## src/rtl/freelist_pkg.sv

```systemverilog
// Shared sizing defaults and helpers for the physical-register free list.
// Tags are PRW bits wide; PRW is derived from the physical register count.
package freelist_pkg;

  localparam int FL_N          = 3;
  localparam int FL_ARCH_COUNT = 32;
  localparam int FL_PHYS_REGS  = 64;

  // Tag width for a given register count, never narrower than one bit.
  function automatic int fl_tag_width(input int phys_regs);
    return (phys_regs <= 2) ? 1 : $clog2(phys_regs);
  endfunction

endpackage

```

## src/rtl/freelist_psel.sv

```systemverilog
// Multi-pick priority selector: returns N one-hot vectors naming the N lowest
// set bits of 'avail' (pick 0 = lowest), each with a valid flag.
module freelist_psel
  import freelist_pkg::*;
#(
  parameter int WIDTH = FL_PHYS_REGS,
  parameter int N     = FL_N
) (
  input  logic [WIDTH-1:0]        avail,
  output logic [N-1:0][WIDTH-1:0] pick_oh,
  output logic [N-1:0]            pick_valid
);

  logic [WIDTH-1:0] remaining;

  always_comb begin
    // NOTE: every variable written here gets a default first, so no latch is inferred.
    remaining  = avail;
    pick_oh    = '0;
    pick_valid = '0;
    // NOTE: blocking assignments on purpose: each pick must see the bits taken by earlier picks.
    for (int k = 0; k < N; k++) begin
      pick_oh[k]    = remaining & (~remaining + WIDTH'(1));
      pick_valid[k] = |remaining;
      remaining     = remaining & ~pick_oh[k];
    end
  end

endmodule

```

## src/rtl/freelist.sv

```systemverilog
// Physical-register free list: grants up to N free tags per cycle (oldest lane
// first), reclaims retired tags, and rebuilds from the architected map on recovery.
module freelist
  import freelist_pkg::*;
#(
  parameter int N          = FL_N,
  parameter int ARCH_COUNT = FL_ARCH_COUNT,
  parameter int PHYS_REGS  = FL_PHYS_REGS,
  localparam int PRW       = fl_tag_width(PHYS_REGS)
) (
  input  logic                    clock,
  input  logic                    reset,
  input  logic [N-1:0]            alloc_req,
  output logic [N-1:0]            alloc_grant,
  output logic [N-1:0][PRW-1:0]   alloc_tags,
  input  logic [PHYS_REGS-1:0]    free_mask,
  input  logic                    recover_en,
  input  logic [PHYS_REGS-1:0]    arch_used_mask,
  output logic [PRW:0]            free_count,
  output logic                    double_free
);

  localparam logic [PHYS_REGS-1:0] RESET_BITS   = {PHYS_REGS{1'b1}} << ARCH_COUNT;
  localparam logic [PRW:0]         RESET_COUNT  = (PRW+1)'(PHYS_REGS - ARCH_COUNT);
  localparam logic [PHYS_REGS-1:0] NONZERO_MASK = ~(PHYS_REGS'(1));

  logic [PHYS_REGS-1:0]        free_bits_q, free_bits_d;
  logic [PRW:0]                free_count_q, free_count_d;
  logic                        double_free_q, double_free_d;

  logic [N-1:0][PHYS_REGS-1:0] pick_oh;
  logic [N-1:0]                pick_valid;
  logic [N-1:0][PRW-1:0]       pick_tag;
  logic [PHYS_REGS-1:0]        granted_mask;
  int                          rank;

  // PR0 is never set in free_bits, so it can never be picked.
  freelist_psel #(
    .WIDTH (PHYS_REGS),
    .N     (N)
  ) u_psel (
    .avail      (free_bits_q),
    .pick_oh    (pick_oh),
    .pick_valid (pick_valid)
  );

  always_comb begin
    pick_tag = '0;
    for (int k = 0; k < N; k++) begin
      for (int i = 0; i < PHYS_REGS; i++) begin
        if (pick_oh[k][i]) pick_tag[k] = pick_tag[k] | PRW'(i);
      end
    end
  end

  // The r-th requesting lane, counted from the oldest, takes pick r. Picks run
  // out monotonically, so a younger lane is never served past a denied older one.
  always_comb begin
    alloc_grant  = '0;
    alloc_tags   = '0;
    granted_mask = '0;
    rank         = 0;
    for (int w = N - 1; w >= 0; w--) begin
      if (alloc_req[w] && !recover_en && !reset) begin
        for (int k = 0; k < N; k++) begin
          if (k == rank && pick_valid[k]) begin
            alloc_grant[w] = 1'b1;
            alloc_tags[w]  = pick_tag[k];
            granted_mask   = granted_mask | pick_oh[k];
          end
        end
        rank = rank + 1;
      end
    end
  end

  always_comb begin
    if (recover_en) begin
      free_bits_d = ~arch_used_mask;
    end else begin
      free_bits_d = (free_bits_q & ~granted_mask) | free_mask;
    end
    free_bits_d[0] = 1'b0;

    double_free_d = double_free_q | (~recover_en & (|(free_mask & free_bits_q & NONZERO_MASK)));

    // Count is taken from the next state so the registered value tracks free_bits_q.
    free_count_d = '0;
    for (int i = 0; i < PHYS_REGS; i++) begin
      free_count_d = free_count_d + {{PRW{1'b0}}, free_bits_d[i]};
    end
  end

  always_ff @(posedge clock or posedge reset) begin
    // NOTE: non-blocking assignments for all state so every flop samples pre-edge values.
    if (reset) begin
      free_bits_q   <= RESET_BITS;
      free_count_q  <= RESET_COUNT;
      double_free_q <= 1'b0;
    end else begin
      free_bits_q   <= free_bits_d;
      free_count_q  <= free_count_d;
      double_free_q <= double_free_d;
    end
  end

  assign free_count  = free_count_q;
  assign double_free = double_free_q;

endmodule

```

## config.mk

```make
export PLATFORM = ihp-sg13g2
export DESIGN_NAME = freelist
export DESIGN_NICKNAME = d
export VERILOG_FILES = /design/src/rtl/freelist_pkg.sv /design/src/rtl/freelist_psel.sv /design/src/rtl/freelist.sv
export SDC_FILE = /design/constraint.sdc
export NUM_CORES = 1
export LEC_CHECK = 0
export ABC_AREA = 1
export BUFFER_PORTS_ARGS = -buffer_cell sg13g2_buf_2
export CAP_MARGIN = 30
export CORE_UTILIZATION = 55
export DETAILED_ROUTE_END_ITERATION = 12
export PLACE_DENSITY_LB_ADDON = 0.2
export SLEW_MARGIN = 20
export SYNTH_ARGS = -nofsm -noshare
export SYNTH_HDL_FRONTEND = slang
export SYNTH_SLANG_ARGS = --single-unit
```

## constraint.sdc

```tcl
create_clock -name clock -period 6.6 [get_ports clock]
set_input_delay 1.32 -clock clock [delete_from_list [all_inputs] [get_ports clock]]
set_output_delay 1.32 -clock clock [all_outputs]
set_load 0.01 [all_outputs]
```

## ihp-sg13g2_excerpts/config.mk

```make
# Some lines of ihp-sg13g2/config.mk
# The design's config.mk overrides what is set with ?=.
export DONT_USE_CELLS += \
sg13g2_lgcp_1 \
sg13g2_sighold \
sg13g2_slgcp_1 \
sg13g2_dfrbp_2
export CORE_MARGIN ?= 17.5
export PLACE_DENSITY ?= 0.65
export MIN_ROUTING_LAYER    ?= Metal2
export MAX_ROUTING_LAYER    ?= Metal5
```

## ihp-sg13g2_excerpts/tech.lef

```lef
# Some lines of ihp-sg13g2/lef/sg13g2_tech.lef
LAYER Metal1
  TYPE ROUTING ;
  DIRECTION HORIZONTAL ;
  PITCH 0.42 ;
  WIDTH 0.16 ;
END Metal1
LAYER Metal2
  TYPE ROUTING ;
  DIRECTION VERTICAL ;
  PITCH 0.48 ;
  WIDTH 0.20 ;
END Metal2
LAYER Metal3
  TYPE ROUTING ;
  DIRECTION HORIZONTAL ;
  PITCH 0.42 ;
  WIDTH 0.20 ;
END Metal3
LAYER Metal4
  TYPE ROUTING ;
  DIRECTION VERTICAL ;
  PITCH 0.48 ;
  WIDTH 0.20 ;
END Metal4
LAYER Metal5
  TYPE ROUTING ;
  DIRECTION HORIZONTAL ;
  PITCH 0.42 ;
  WIDTH 0.20 ;
END Metal5
# Some lines of ihp-sg13g2/lef/sg13g2_stdcell.lef
SITE CoreSite
  CLASS CORE ;
  SIZE 0.48 BY 3.78 ;
END CoreSite
```

## ihp-sg13g2_excerpts/setRC.tcl

```tcl
# Some lines of ihp-sg13g2/setRC.tcl
# Resistance in kohm and capacitance in pF, per um of wire. Final timing uses extracted values instead.
set_layer_rc -layer Metal2 -resistance 2.53519E-03 -capacitance 1.69121E-04
set_layer_rc -layer Metal3 -resistance 1.54329E-03 -capacitance 1.82832E-04
set_layer_rc -layer Metal4 -resistance 6.31424E-04 -capacitance 1.66454E-04
set_layer_rc -layer Metal5 -resistance 6.84051E-04 -capacitance 8.57431E-05
set_wire_rc -signal -resistance 2.07259E-03 -capacitance 1.73072E-04
set_wire_rc -clock -resistance 2.48603E-03 -capacitance 1.44812E-04
```

## ihp-sg13g2_excerpts/cells.lib

```liberty
/* An excerpt, not the whole library; the values are those that the flow read. Cells: for some kinds
   of gate, the type with the most instances after synthesis of the first run. Some cells of the
   worst setup path after synthesis of the first run are included. Delay tables are given for some
   arcs of that path, cut to the rows and columns near its slews and loads. Where several tables fit
   an arc's edges, the slowest sets its delay; tables that set no delay on this path are left out.
   The other tables are samples, cut to their first index points. Other cells, attributes and tables
   are omitted. */
/* ihp-sg13g2/lib/sg13g2_stdcell_typ_1p20V_25C.lib */
library (sg13g2_stdcell_typ_1p20V_25C) {
  delay_model : table_lookup;
  capacitive_load_unit (1,pf);
  leakage_power_unit : "1pW";
  time_unit : "1ns";
  voltage_unit : "1V";
  input_threshold_pct_fall : 50;
  input_threshold_pct_rise : 50;
  nom_temperature : 25;
  nom_voltage : 1.2;
  output_threshold_pct_fall : 50;
  output_threshold_pct_rise : 50;
  slew_lower_threshold_pct_fall : 20;
  slew_lower_threshold_pct_rise : 20;
  slew_upper_threshold_pct_fall : 80;
  slew_upper_threshold_pct_rise : 80;
  operating_conditions (sg13g2_stdcell_typ_1p20V_25C) {
    process : 1;
    temperature : 25;
    voltage : 1.2;
  }
  power_lut_template (POWER_7x7ds1) {
    variable_1 : input_transition_time;
    variable_2 : total_output_net_capacitance;
  }
  lu_table_template (TIMING_DELAY_7x7ds1) {
    variable_1 : input_net_transition;
    variable_2 : total_output_net_capacitance;
  }
  cell (sg13g2_buf_1) {
    area : 7.2576;
    cell_leakage_power : 110.317;
    pin (X) {
      direction : "output";
      function : "A";
    }
    pin (A) {
      direction : "input";
      capacitance : 0.00226339;
    }
  }
  cell (sg13g2_buf_4) {
    area : 14.5152;
    pin (X) {
      direction : "output";
      function : "A";
      timing () {
        related_pin : "A";
        timing_sense : positive_unate;
        timing_type : combinational;
        cell_rise (TIMING_DELAY_7x7ds1) {
          index_1 ("0.0186, 0.0966");
          index_2 ("0.001, 0.0936");
          values ( \
            "0.0708627, 0.146472", \
            "0.112562, 0.189354" \
          );
        }
      }
    }
    pin (A) {
      direction : "input";
      capacitance : 0.00370215;
    }
  }
  cell (sg13g2_dfrbpq_1) {
    area : 48.9888;
    pin (Q) {
      direction : "output";
      function : "IQ";
      timing () {
        related_pin : "CLK";
        timing_sense : non_unate;
        timing_type : rising_edge;
        cell_fall (TIMING_DELAY_7x7ds1) {
          index_1 ("0.0186, 0.0966, 0.174");
          index_2 ("0.001, 0.0234");
          values ( \
            "0.154285, 0.209118", \
            "0.191894, 0.246853", \
            "0.217177, 0.272107" \
          );
        }
      }
    }
    pin (CLK) {
      direction : "input";
      capacitance : 0.00276968;
    }
    pin (D) {
      direction : "input";
      capacitance : 0.00141962;
    }
    pin (RESET_B) {
      direction : "input";
      capacitance : 0.00508666;
    }
    ff (IQ,IQN) {
      clear : "RESET_B'";
      clocked_on : "CLK";
      next_state : "D";
    }
  }
  cell (sg13g2_inv_1) {
    area : 5.4432;
    cell_leakage_power : 63.0032;
    pin (Y) {
      direction : "output";
      function : "!(A)";
    }
    pin (A) {
      direction : "input";
      capacitance : 0.00286745;
    }
  }
  cell (sg13g2_nand2_1) {
    area : 7.2576;
    cell_leakage_power : 81.2456;
    pin (Y) {
      direction : "output";
      function : "!(A*B)";
      internal_power () {
        related_pin : "B";
        rise_power (POWER_7x7ds1) {
          index_1 ("0.0186, 0.0966");
          index_2 ("0.001, 0.0234");
          values ( \
            "0.00191815, 0.00206323", \
            "0.00176814, 0.00192937" \
          );
        }
      }
    }
    pin (A) {
      direction : "input";
      capacitance : 0.00288593;
    }
    pin (B) {
      direction : "input";
      capacitance : 0.00297812;
    }
  }
  cell (sg13g2_nand2_2) {
    area : 10.8864;
    pin (Y) {
      direction : "output";
      function : "!(A*B)";
      timing () {
        related_pin : "A";
        timing_sense : negative_unate;
        timing_type : combinational;
        cell_rise (TIMING_DELAY_7x7ds1) {
          index_1 ("0.0186, 0.0966");
          index_2 ("0.001, 0.0468");
          values ( \
            "0.0204448, 0.0866931", \
            "0.0389719, 0.129352" \
          );
        }
      }
      timing () {
        related_pin : "B";
        timing_sense : negative_unate;
        timing_type : combinational;
        cell_fall (TIMING_DELAY_7x7ds1) {
          index_1 ("0.0966, 0.174");
          index_2 ("0.001, 0.0468, 0.078");
          values ( \
            "0.0573555, 0.170153, 0.237361", \
            "0.0707263, 0.201703, 0.271956" \
          );
        }
      }
    }
    pin (A) {
      direction : "input";
      capacitance : 0.00559162;
    }
    pin (B) {
      direction : "input";
      capacitance : 0.00571313;
    }
  }
  cell (sg13g2_nor2_1) {
    area : 7.2576;
    cell_leakage_power : 82.9235;
    pin (Y) {
      direction : "output";
      function : "!(A+B)";
      internal_power () {
        related_pin : "B";
        rise_power (POWER_7x7ds1) {
          index_1 ("0.0186, 0.0966");
          index_2 ("0.001, 0.0234, 0.039");
          values ( \
            "0.00214703, 0.00254861, 0.00255102", \
            "0.00206685, 0.00230515, 0.00233929" \
          );
        }
      }
    }
    pin (A) {
      direction : "input";
      capacitance : 0.00304068;
    }
    pin (B) {
      direction : "input";
      capacitance : 0.00291906;
    }
  }
  cell (sg13g2_nor2_2) {
    area : 10.8864;
    pin (Y) {
      direction : "output";
      function : "!(A+B)";
      timing () {
        related_pin : "B";
        timing_sense : negative_unate;
        timing_type : combinational;
        cell_rise (TIMING_DELAY_7x7ds1) {
          index_1 ("0.0186, 0.0966");
          index_2 ("0.001, 0.0234");
          values ( \
            "0.0310609, 0.0993172", \
            "0.0515849, 0.133242" \
          );
        }
      }
    }
    pin (A) {
      direction : "input";
      capacitance : 0.00580332;
    }
    pin (B) {
      direction : "input";
      capacitance : 0.00560432;
    }
  }
  cell (sg13g2_xnor2_1) {
    area : 14.5152;
    pin (Y) {
      direction : "output";
      function : "!(A^B)";
      timing () {
        related_pin : "B";
        timing_sense : positive_unate;
        timing_type : combinational;
        when : "A";
        cell_rise (TIMING_DELAY_7x7ds1) {
          index_1 ("0.0186, 0.0966, 0.174");
          index_2 ("0.001, 0.0234");
          values ( \
            "0.0680719, 0.134896", \
            "0.100331, 0.168662", \
            "0.121679, 0.190904" \
          );
        }
      }
    }
    pin (A) {
      direction : "input";
      capacitance : 0.00562179;
    }
    pin (B) {
      direction : "input";
      capacitance : 0.00508831;
    }
  }
}
```

## Word-level counts from Yosys, hierarchy flattened

Cells that the tools add are included.

| storage, ports and cells | value |
|---|---|
| bits in registers | 71 |
| output and inout port bits | 29 |
| word-level logic and storage cells | 343 |

| operators by class | value |
|---|---|
| add/sub/neg operators | 66 |
| eq/ne operators | 4 |
| multiplexer cells | 226 |
| bitwise logic cells | 24 |
| reduce and logical (&&, ||, !) cells | 20 |

Operators with widths:

| kind | number |
|---|---|
| $mux W64 | 15 |
| $mux W6 | 106 |
| $and A64 B64 Y64 | 7 |
| $not A64 Y64 | 7 |
| $or A64 B64 Y64 | 7 |
| $add A7 B1 Y7 | 56 |
| $mux W5 | 48 |
| $add A64 B1 Y64 const B | 3 |
| $reduce_or A64 Y1 | 2 |
| $reduce_or A63 Y1 | 2 |
| $mux W4 | 24 |
| $eq A2 B32 Y1 const A | 2 |
| $eq A3 B32 Y1 const A | 2 |
| $logic_not A32 Y1 | 2 |
| $mux W3 | 12 |
| $add A32 B2 Y32 const B | 1 |
| $mux W32 | 1 |
| $mux W1 | 14 |
| $logic_and A1 B1 Y1 | 12 |
| $mux W2 | 6 |
| $add A6 B1 Y7 | 1 |
| $add A5 B1 Y6 | 1 |
| $add A4 B1 Y5 | 1 |
| $add A3 B1 Y4 | 1 |
| other kinds (6) | 7 |

## Logic depth before layout (Yosys ltp)

Gate-level depths: netlist of the first run.

| logic depth | value |
|---|---|
| word-level depth | 91 |
| depth in mapped cells | 77 |
| mapped depth without buffers | 70 |

## Hierarchy

A second synthesis of the first run with hierarchy kept.

| second synthesis, totals | value |
|---|---|
| cell total of the unflattened synthesis | 2377 |
| area total of the unflattened synthesis | 23087.0 um2 |

Modules (own cells, without submodules):

| module | times used | cells each | area each (um2) | seq. area each (um2) |
|---|---|---|---|---|
| freelist | 1 | 1507 | 16105.2 | 3429.2 |
| freelist_psel | 1 | 870 | 6981.8 | 0.0 |

## Worst setup path after synthesis of the first run

OpenSTA, ideal clock, no wires.

| path | value |
|---|---|
| path type | register -> register |
| from | reg free_bits_q[1] |
| to | reg free_count_q[4], in the netlist free_count[4] |
| library setup time | 0.118 ns |
| data arrival time | 5.394 ns |
| required time | 6.482 ns |
| path slack | 1.088 ns |
| cell stages (with the launch flop) | 62 |
| buffers on the path | 8 |
| period minus slack after synthesis | 5.512 ns |
| path through | dfrbpq_1 buf_16 nor2_2 nand3_1 buf_4 nor2_2 nand4_1 buf_2 nor2_2 nand2_2 nor2_1 buf_4 nand3_1 buf_2 nor3_2 nand3_1 nor2_1 buf_4 [26 not listed] xnor2_1 nand2_1 nand2_2 nand2b_2 and2_1 xnor2_1 xor2_1 xnor2_1 xnor2_1 xnor2_1 xnor2_1 xor2_1 nand2_2 nand2_2 nand2_2 nand2_2 nand2b_2 nand2_2 |

| between the ends | value |
|---|---|
| longest elaborated chain between the ends | 91 |

RTL lines:

| item | RTL line | text |
|---|---|---|
| from (decl) | freelist.sv:27 | `logic [PHYS_REGS-1:0] free_bits_q, free_bits_d;` |
| from (signal assigned) | freelist.sv:101 | `free_bits_q <= free_bits_d;` |
| $not A64 Y64 | freelist_psel.sv:23 | `pick_oh[k] = remaining & (~remaining + WIDTH'(1));` |
| $add A64 B1 Y64 | freelist_psel.sv:23 |  |
| $and A64 B64 Y64 | freelist_psel.sv:23 |  |
| $not A64 Y64 | freelist_psel.sv:25 | `remaining = remaining & ~pick_oh[k];` |
| $and A64 B64 Y64 | freelist_psel.sv:25 |  |
| $not A64 Y64 | freelist_psel.sv:23 |  |
| $add A64 B1 Y64 | freelist_psel.sv:23 |  |
| $and A64 B64 Y64 | freelist_psel.sv:23 |  |
| [22 not listed] | n/a |  |
| $add A2 B1 Y3 | freelist.sv:90 | `free_count_d = free_count_d + {{PRW{1'b0}}, free_bits_d[i]};` |
| $add A3 B1 Y4 | freelist.sv:90 |  |
| $add A4 B1 Y5 | freelist.sv:90 |  |
| $add A5 B1 Y6 | freelist.sv:90 |  |
| $add A6 B1 Y7 | freelist.sv:90 |  |
| $add A7 B1 Y7 (55 in series) | freelist.sv:90 |  |
| $add A7 B1 Y7 (*) | freelist.sv:90 |  |
| named net free_count_d[4] | freelist.sv:28 | `logic [PRW:0] free_count_q, free_count_d;` |
| to (signal assigned) | freelist.sv:102 | `free_count_q <= free_count_d;` |
| to (decl) | freelist.sv:28 |  |

The timed path passes the listed nets; every way through them passes the cells marked *. The select of a mux whose other input is x is not followed.

## Use of the excerpt's cells after synthesis of the first run

Instances and area:

| cell | number | area of all instances (um2) |
|---|---|---|
| nand2_1 | 529 | 3839.3 |
| inv_1 | 396 | 2155.5 |
| nor2_1 | 336 | 2438.6 |
| nand2_2 | 100 | 1088.6 |
| buf_1 | 91 | 660.4 |
| dfrbpq_1 | 70 | 3429.2 |
| xnor2_1 | 41 | 595.1 |
| nor2_2 | 36 | 391.9 |
| buf_4 | 10 | 145.2 |
| types not in the excerpt (30) | 856 | 8751.4 |
| all cells | 2465 | 23495.2 |

## Slew, load and delay along the worst setup path after synthesis of the first run

OpenSTA, ideal clock, no wires.

| launch | value |
|---|---|
| path type | register -> register |
| clock arrival at the launching flip-flop | 0.0000 ns |

Arcs:

| cell | pins | edge in and out | input slew (ns) | load (pF) | arc delay (ns) | output arrival (ns) |
|---|---|---|---|---|---|---|
| dfrbpq_1 | CLK -> Q | rise -> fall | 0.0000 | 0.0168 | 0.1839 | 0.1839 |
| buf_16 | A -> X | fall -> fall | 0.0597 | 0.0293 | 0.0877 | 0.2716 |
| nor2_2 | A -> Y | fall -> rise | 0.0228 | 0.0177 | 0.0907 | 0.3623 |
| nand3_1 | A -> Y | rise -> fall | 0.0905 | 0.0036 | 0.0841 | 0.4464 |
| buf_4 | A -> X | fall -> fall | 0.0661 | 0.0198 | 0.0984 | 0.5448 |
| nor2_2 | B -> Y | fall -> rise | 0.0316 | 0.0116 | 0.0679 | 0.6127 |
| nand4_1 | A -> Y | rise -> fall | 0.0692 | 0.0026 | 0.0870 | 0.6997 |
| buf_2 | A -> X | fall -> fall | 0.0753 | 0.0170 | 0.1092 | 0.8089 |
| nor2_2 | B -> Y | fall -> rise | 0.0404 | 0.0116 | 0.0708 | 0.8797 |
| nand2_2 | A -> Y | rise -> fall | 0.0737 | 0.0085 | 0.0614 | 0.9411 |
| nor2_1 | B -> Y | fall -> rise | 0.0471 | 0.0039 | 0.0613 | 1.0024 |
| buf_4 | A -> X | rise -> rise | 0.0558 | 0.0206 | 0.1068 | 1.1093 |
| [38 not listed] | n/a | n/a | n/a | n/a | n/a | n/a |
| xor2_1 | B -> X | rise -> rise | 0.1034 | 0.0081 | 0.1495 | 4.4436 |
| xnor2_1 | B -> Y | rise -> rise | 0.1003 | 0.0081 | 0.1230 | 4.5666 |
| xnor2_1 | B -> Y | rise -> rise | 0.1067 | 0.0081 | 0.1248 | 4.6914 |
| xnor2_1 | B -> Y | rise -> rise | 0.1078 | 0.0080 | 0.1249 | 4.8163 |
| xnor2_1 | B -> Y | rise -> rise | 0.1074 | 0.0081 | 0.1251 | 4.9415 |
| xor2_1 | B -> X | rise -> rise | 0.1082 | 0.0118 | 0.1722 | 5.1136 |
| nand2_2 | B -> Y | rise -> fall | 0.1304 | 0.0055 | 0.0751 | 5.1887 |
| nand2_2 | A -> Y | fall -> rise | 0.0507 | 0.0109 | 0.0445 | 5.2332 |
| nand2_2 | A -> Y | rise -> fall | 0.0426 | 0.0083 | 0.0514 | 5.2846 |
| nand2_2 | A -> Y | fall -> rise | 0.0493 | 0.0087 | 0.0405 | 5.3251 |
| nand2b_2 | B -> Y | rise -> fall | 0.0407 | 0.0055 | 0.0440 | 5.3691 |
| nand2_2 | A -> Y | fall -> rise | 0.0337 | 0.0014 | 0.0247 | 5.3937 |

| end of the path | value |
|---|---|
| data arrival time | 5.3937 ns |
| required time | 6.4819 ns |
| path slack | 1.0881 ns |

==> results.yml, run 1 <==
drt:
  vias_per_cell: 6.54
  vias: 18630
  route.metal3.wl_um: 35000
  drtAntennaViolNets: 0
  metal4WireLength_um: 11500
  drt_wl_total_um: 80700
  drc: 0
  drt_iter0_markers: 2125
  wl_metal2_um: 33200
  first_pass_iters: 5
  wl_per_cell_um: 28.3
worst_setup_path:
  crit_path_end_kind: "output pin"
  arrival_ns: 5.31
  worstPathRequired_ns: 5.28
  crit_family: "buffers and inverters"
  cpMaxStageDelayCell: "dfrbpq_1"
  path_class: "flip-flop to output pin"
  cp_common_cell: "buf_1"
  path_buf_inv: 38
  crit_fanout: 5
  critPathLaunchType: "flip-flop"
  crit_start: "free_bits_q[10]"
  r2r-end: "free_count[5]"
  r2r_start: "free_bits_q[2]"
  rrSetupSlack_ns: 0.06
  max_stage_delay_ns: 0.25
  rr_worst_depth: 53
floorplan:
  io_pins: 163
  initial_utilization_pct: 55.8
  fp.dieH_um: 242
  placementRows: 54
  die_x_um: 242
  dieArea_um2: 58400
  nWellTaps: 0
  core_area_um2: 42100
cells_and_area:
  fillCellCount: 2380
  area_growth_syn_to_layout_pct: 17.2
  drive_gt1_share_pct: 17.7
  final_nets: 2974
  postLayoutCoreUtil_pct: 65.4
  diodes: 0
  seqCellArea_um2: 3440
  multi_input_area_um2: 17100
synthesis:
  avgSynthCellArea_um2: 9.53
  syn_area_um2: 23500
  synthCells: 2465
  syn_nets: 2599
  ys.flop_type: "dfrbpq_1"
  yosysWarnings: 1
  synth_top_area_cell: "nand2_1"
  synthTopCellsByArea: "nand2_1, dfrbpq_1, nor2_1, inv_1, nand3_1"
  synth_commonest_cells: "nand2_1, inv_1, nor2_1"
  seq_area_frac_synth_pct: 14.6
  yosysTopAreaCellShare_pct: 16.3
  synth_cell_types: 39
  yosysMostFrequentCell: "nand2_1"
  ys_seq_elements: 70
global_routing:
  grt_pass1_wl_um: 110000
  grt_max_degree: 17
  antenna_found_initial: 0
  grt_usage_pct: 16.6
  grt-ovfl-total: 0
  first_global_vias: 16130
pwr:
  switching_share_pct: 40.6
  combPwrFrac_pct: 63.3
  power_frac_clock_pct: 15.3
  power_density_nw_per_um2: 125
  intPower_uw: 2040
  p_seq_share_pct: 21.4
  ir_drop_uv: 8230
  p_switching_uw: 1400
  total_power_uw: 3440
  p_leak_uw: 1.05
min_path:
  min_path_cells: 1
  holdPathEnd: "double_free"
  min-delay-start: "double_free"
  hp-class: "flip-flop to flip-flop"
timing:
  finalWorstSetupSlack_ns: -0.0276
  hold_viol: 0
  slew_viol_final: 0
  grt_setup_unrepaired: "yes"
  period_minus_slack_ns: 6.63
  relSlewSlack_pct: 76.7
  fin_worst_skew_ns: 0.00820
  worst_pin_slew_ns: 0.583
  max_freq_mhz: 151
  drv_fanout: 1
  finalCritPeriodShare_pct: 100
  finalSetupViolations: 1
placed_design:
  portBuffers: 159
  gp_congestion: 0.667
  dp_hpwl_um: 65900
clocking:
  cts_max_level: 4
  cts_tree: "built"
  cts_buffers: 17
  cts.clk_slew.worst_paths_ns: 0.03
  root_buffer: "buf_8"
  clock_path_buffers: 2
  postCtsHoldBufs: 0
  clk_latency_ns: 0.30
  cts_sinks: 70
run_status:
  status: "finished, violations left"
  failed_checks: "fanout limit, setup timing"
run:
  max_cap_violations: 0
layer usage:
metal   part of all wire, %  track usage (%)  vias to the layer above
Metal1                    -                -                     8673
Metal2                   41             38.0                     8275
Metal3                   43             27.2                     1573
Metal4                   14             2.35                      109
Metal5                  1.2            0.203                        -
stage by stage:
step                instance area (um2)  setup TNS, ns  setup slack, ns  cells  hold slack, ns
global route                      27600          -1.86           -0.339   2848           0.332
finish                            27600        -0.0276          -0.0276   2848           0.309
CTS                               25400              0            0.104   2637           0.304
detailed placement                24600              0            0.173   2610           0.289
global placement                  24600              0            0.423   2610           0.284
floorplan                         23500              0             1.09   2465           0.291
how the worst max path moves through the flow:
| stage | end | slack (ns) | cells after the start |
|---|---|---|---|
| 6_report | alloc_tags[3] | -0.03 | 54 |
| 5_1_grt | free_count[5] | -0.34 | 52 |
| 4_1_cts | free_count[5] | 0.10 | 58 |
| 3_5_place_dp | free_count[5] | 0.17 | 58 |
| 3_3_place_gp | free_count[5] | 0.42 | 52 |
| 2_1_floorplan | free_count[4] | 1.09 | 61 |
final cells by class:
class | instances | share of cell area (%)
multi-input cells | 1859 | 62.1
repair buffers | 486 | 14.4
flip-flops and latches | 70 | 12.5
inverters | 405 | 8.11
clock buffers | 17 | 2.72
clock inverters | 10 | 0.198
tie cells | 1 | 0.0263
power groups by stage:
stage / Clock (uW) / Sequential (uW) / Combinational, uW
6_report: 527 / 736 / 2180
2_1_floorplan: 0 / 722 / 1540
3_3_place_gp: 0 / 735 / 1960
4_1_cts: 526 / 731 / 2050
3_5_place_dp: 0 / 736 / 2040
5_1_grt: 546 / 738 / 2380
worst reg2reg max path, delay by kind of cell (launching register included):
family	cells	stage delay (ns)
xor+xnor	8	1.24
buf+inv	6	0.61
compound gates	4	0.49
simple gates	35	3.88
flops	1	0.20
sequential cells by signal, indices dropped and copies added, names as in the netlist:
| register | count |
|---|---|
| free_count | 6 |
| free_bits_q | 63 |
| double_free | 1 |
layout by cell type (no fill, tap or decap), types with 41 or more instances in the layout:
cell type,count
nand2_2,161
nand3_1,198
nor3_1,80
a21oi_1,61
nand4_1,53
nor2_1,318
o21ai_1,78
inv_1,404
nor2_2,54
buf_1,304
a22oi_1,82
buf_2,172
xnor2_1,41
dfrbpq_1,64
nand2_1,468
cell families after synthesis:
logic type | count (synthesis) | synth area share, %
AO/OA/AOI/OAI | 274 | 12.1
XOR/XNOR | 54 | 3.34
buffers and inverters | 535 | 14.8
flip-flops | 70 | 14.6
other | 1 | 0.0309
AND/OR/NAND/NOR | 1531 | 55.1
timing repair:
action                                  in CTS  in global routing
endpoints found under the setup margin       0                  6
setup buffers                                0                218
gates resized for setup                      0                146
hold endpoints to repair                     0                  0
No activity file was read; power rests on OpenSTA's default activity.
==> inputs of run 2 (changes only) <==
- CELL_PAD_IN_SITES_DETAIL_PLACEMENT: not set -> 0
- CELL_PAD_IN_SITES_GLOBAL_PLACEMENT: not set -> 1
- CORE_UTILIZATION: 55 -> 45
==> run 2 against run 1 <==
Net effect:
- the flow finishes with violations (fanout limit)
- global-route usage is 1.9 points lower
- clock power grew 1%
- sequential power is essentially flat
- critical path depth unchanged
- critical path type is now flip-flop to flip-flop
- critical endpoint is now free_count[4]
- largest cell class unchanged
- highest routed layer unchanged
==> results.yml, run 2 (synthesis results as in run 1) <==
run_status:
  status: "finished, violations left"
  failed_checks: "fanout limit"
timing:
  slew_viol_final: 0
  finalSetupViolations: 0
  hold_viol: 0
  worst_pin_slew_ns: 0.526
  fin_worst_skew_ns: 0.00672
  period_minus_slack_ns: 6.37
  finalWorstSetupSlack_ns: 0.233
  grt_setup_unrepaired: "yes"
  drv_fanout: 1
  max_freq_mhz: 157
  finalCritPeriodShare_pct: 96.5
  relSlewSlack_pct: 79.0
worst_setup_path:
  rrSetupSlack_ns: 0.23
  cpMaxStageDelayCell: "dfrbpq_2"
  arrival_ns: 6.55
  crit_fanout: 6
  cp_common_cell: "nand2_2"
  path_class: "flip-flop to flip-flop"
  crit_path_end_kind: "flip-flop"
  worstPathRequired_ns: 6.78
  max_stage_delay_ns: 0.20
  critPathLaunchType: "flip-flop"
min_path:
  hp-class: "flip-flop to flip-flop"
floorplan:
  nWellTaps: 0
  core_area_um2: 51700
  fp.dieH_um: 264
  die_x_um: 264
  initial_utilization_pct: 45.4
  io_pins: 163
  dieArea_um2: 69400
  placementRows: 60
clocking:
  root_buffer: "buf_8"
  clk_latency_ns: 0.30
  clock_path_buffers: 2
  cts.clk_slew.worst_paths_ns: 0.03
  cts_buffers: 17
  cts_sinks: 70
  cts_tree: "built"
  cts_max_level: 4
placed_design:
  gp_congestion: 0.621
  post_dp_cell_area_um2: 24800
  place_ws_ns: 0.116
  dp_hpwl_um: 70800
  portBuffers: 159
drt:
  wl_metal2_um: 36600
  vias: 17685
  drtAntennaViolNets: 0
  metal4WireLength_um: 7310
  first_pass_iters: 5
  vias_per_cell: 6.28
  drt_iter0_markers: 1550
  route.metal3.wl_um: 38100
  drc: 0
  wl_per_cell_um: 29.2
  drt_wl_total_um: 82200
cells_and_area:
  final_common_cell: "nand2_1"
  diodes: 0
  top_register: "free_bits_q"
  final_nets: 2941
  drive_gt1_share_pct: 19.1
  area_growth_syn_to_layout_pct: 16.8
  largest_reg_flops: 63
  layout_common_cells: "nand2_1, inv_1, nor2_1"
  stdcell_area_um2: 27400
global_routing:
  grt-ovfl-total: 0
  grt_max_degree: 17
  first_global_vias: 16122
  grt_pass1_wl_um: 114000
  grt_usage_pct: 14.7
  antenna_found_initial: 1
pwr:
  ir_drop_uv: 13600
  total_power_uw: 3400
  p_leak_uw: 1.60
  power_density_nw_per_um2: 124
run:
  max_cap_violations: 0
[run 2: worst paths after layout]
path                       depth (start not counted)           start         endpoint
setup / recovery                                  54  free_bits_q[2]    free_count[4]
hold / removal                                     1     double_free      double_free
setup reg to reg                                  54  free_bits_q[2]    free_count[4]
hold reg to reg                                    1     double_free      double_free
max in group asynchronous                          6           reset   free_bits_q[5]
min in group asynchronous                          2           reset  free_bits_q[46]
[run 2: cell type report]
| cell class | instances | area (um2) |
|---|---|---|
| inverter | 405 | 2240 |
| timing repair buffer | 453 | 3840 |
| multi-input combinational | 1859 | 17100 |
| tie | 1 | 7.26 |
| sequential | 70 | 3440 |
| clock inverter | 10 | 54.4 |
| clock buffer | 17 | 749 |
| fill | 3372 | 24300 |
[run 2: power breakdown]
group          switching, uW  internal, uW  total [uW]
registers               27.9           707         735
logic                   1200           931        2130
clock network            166           367         534
[run 2: metal layers]
layer   global-route usage, %  vias to the layer above  share of wire, %
Metal1                      -                     8608                 -
Metal2                   33.2                     8127                44
Metal3                   25.3                      928                46
Metal4                   1.26                       22               8.9
Metal5                      0                        -              0.24
[run 2: stage by stage]
step	hold slack [ns]	setup TNS, ns	utilization (%)	std cells
after floorplan	0.291	0	-	2465
after global placement	0.278	0	47.9	2641
after detailed placement	0.276	0	47.9	2641
after CTS	0.285	0	49.5	2668
after global routing	0.297	-0.755	53.1	2815
final	0.286	0	53.1	2815
[run 2: worst max-delay path: cells and delay by family (launching register included)]
| family | cells | cell delay [ns] |
|---|---|---|
| compound gates | 2 | 0.35 |
| xor+xnor | 9 | 1.32 |
| buf+inv | 7 | 0.78 |
| flops | 1 | 0.20 |
| simple gates | 36 | 3.62 |
[run 2: what timing repair did]
item	CTS	global route
setup endpoints to repair	0	6
hold buffers	0	0
resized for setup	0	178
setup buffers	0	148
==> inputs of run 3 (changes only) <==
- GPL_ROUTABILITY_DRIVEN: not set -> 0
- PLACE_DENSITY: not set -> 0.8
- PLACE_DENSITY_LB_ADDON: 0.2 -> not set
==> run 3 against run 2 <==
Net effect:
- the flow still finishes with violations (fanout limit)
- via count grew 1.3%
- total power increased by 4.0%
- count of clock-buffer cells in the layout unchanged
- global-route usage fell by 0.19 points
- utilization increased by 0.38 points
- critical path type unchanged
- largest power group unchanged
==> results.yml, run 3 (synthesis results as in run 1) <==
run_status:
  status: "finished, violations left"
  failed_checks: "fanout limit"
worst_setup_path:
  cpMaxStageDelayCell: "nor3_2"
  critPathLaunchType: "flip-flop"
  cp_common_cell: "buf_1"
  path_class: "flip-flop to flip-flop"
  arrival_ns: 6.70
  max_stage_delay_ns: 0.21
  worstPathRequired_ns: 6.78
  crit_path_end_kind: "flip-flop"
  crit_fanout: 6
timing:
  slew_viol_final: 0
  grt_setup_unrepaired: "yes"
  relSlewSlack_pct: 77.5
  holdWs_ns: 0.295
  worst_pin_slew_ns: 0.565
  hold_viol: 0
  drv_fanout: 1
  finalSetupViolations: 0
  period_minus_slack_ns: 6.53
  max_freq_mhz: 153
  finalCritPeriodShare_pct: 98.9
  fin_worst_skew_ns: 0.0122
floorplan:
  nWellTaps: 0
  fp.dieH_um: 264
  placementRows: 60
  initial_utilization_pct: 45.4
  io_pins: 163
  die_x_um: 264
  dieArea_um2: 69400
  core_area_um2: 51700
drt:
  vias: 17912
  vias_per_cell: 6.30
  wl_per_cell_um: 28.7
  first_pass_iters: 5
  drt_iter0_markers: 1652
  drtAntennaViolNets: 0
  drt_wl_total_um: 81600
  drc: 0
global_routing:
  grt_pass1_wl_um: 113000
  grt_max_degree: 17
  grt-ovfl-total: 0
  grt_usage_pct: 14.5
  first_global_vias: 16187
  antenna_found_initial: 0
cells_and_area:
  fillCellCount: 3338
  top_register: "free_bits_q"
  diodes: 0
  postLayoutCoreUtil_pct: 53.5
  largest_reg_flops: 63
  drive_gt1_share_pct: 18.8
  area_growth_syn_to_layout_pct: 17.6
  final_common_cell: "nand2_1"
  layout_common_cells: "nand2_1, inv_1, nor2_1"
  final_nets: 2968
placed_design:
  portBuffers: 159
  dp_hpwl_um: 69900
clocking:
  clock_path_buffers: 2
  cts_max_level: 4
  cts.clk_slew.worst_paths_ns: 0.03
  root_buffer: "buf_8"
  clk_latency_ns: 0.30
  cts_tree: "built"
  cts_sinks: 70
  cts_buffers: 17
pwr:
  power_density_nw_per_um2: 128
  ir_drop_uv: 7470
  p_leak_uw: 1.60
run:
  max_cap_violations: 0
min_path:
  hp-class: "flip-flop to flip-flop"
## run 3: cell count changes in the layout (fill, tap and decap cells not counted), moves of 3 or more
cell / delta
buf_1: +22
dfrbpq_2: -4
buf_2: +3
dfrbpq_1: +4
nand2_1: +3
nor2_1: +5
nor2_2: -5
nand2_2: -3
## run 3: power by group
group / internal, uW / switching [uW]
sequential: 706 / 26.7
combinational: 1030 / 1240
clock: 367 / 168
## run 3: layout make-up
class	instances	area (um2)	area share (%)
Inverter	405	2240	8.11
Multi-Input combinational cell	1859	17100	61.8
Clock buffer	17	749	2.71
Clock inverter	10	54.4	0.197
Sequential cell	70	3430	12.4
Timing Repair Buffer	480	4070	14.7
Tie cell	1	7.26	0.0263
## run 3: path summary, 6_finish.rpt
check                               startpoint         endpoint  slack [ns]  depth (start not counted)
worst min-delay path               double_free      double_free        0.30                          1
max in group asynchronous                reset   free_bits_q[3]        4.36                          5
worst max-delay path            free_bits_q[2]  free_bits_q[28]        0.07                         67
min in group asynchronous                reset  free_bits_q[42]        1.45                          2
worst min register to register     double_free      double_free        0.30                          1
worst max register to register  free_bits_q[2]  free_bits_q[28]        0.07                         67
## run 3: repair_timing
item | 4_1_cts | 5_1_grt
hold buffers | 0 | 0
hold endpoints to repair | 0 | 0
gates resized for setup | 0 | 162
setup buffers | 0 | 151
endpoints found under the setup margin | 0 | 6
## run 3: per-stage QoR
stage	instance area, um2	total power (uW)	instances	worst slack, ns	setup TNS (ns)
4_1_cts	25800	3370	2691	0.0935	0
2_1_floorplan	23500	2270	2465	1.09	0
3_3_place_gp	25000	2780	2664	0.321	0
3_5_place_dp	25000	2830	2664	0.157	0
6_report	27600	3540	2842	0.0746	0
5_1_grt	27600	3790	2842	-0.354	-0.835
## run 3: routing by layer
layer,global-route usage (%),vias up,routed length (um)
Metal5,0,-,275
Metal4,0.665,27,7520
Metal3,24.7,1003,37400
Metal2,33.7,8231,36500
Metal1,-,8651,-
## run 3: worst max-delay path, delay by kind of cell (launching register included)
family	cells	cell delay, ns
DFF	1	0.19
and+or+nand+nor	21	2.44
buffers and inverters	44	3.47
AOI/OAI and AO/OA	2	0.29
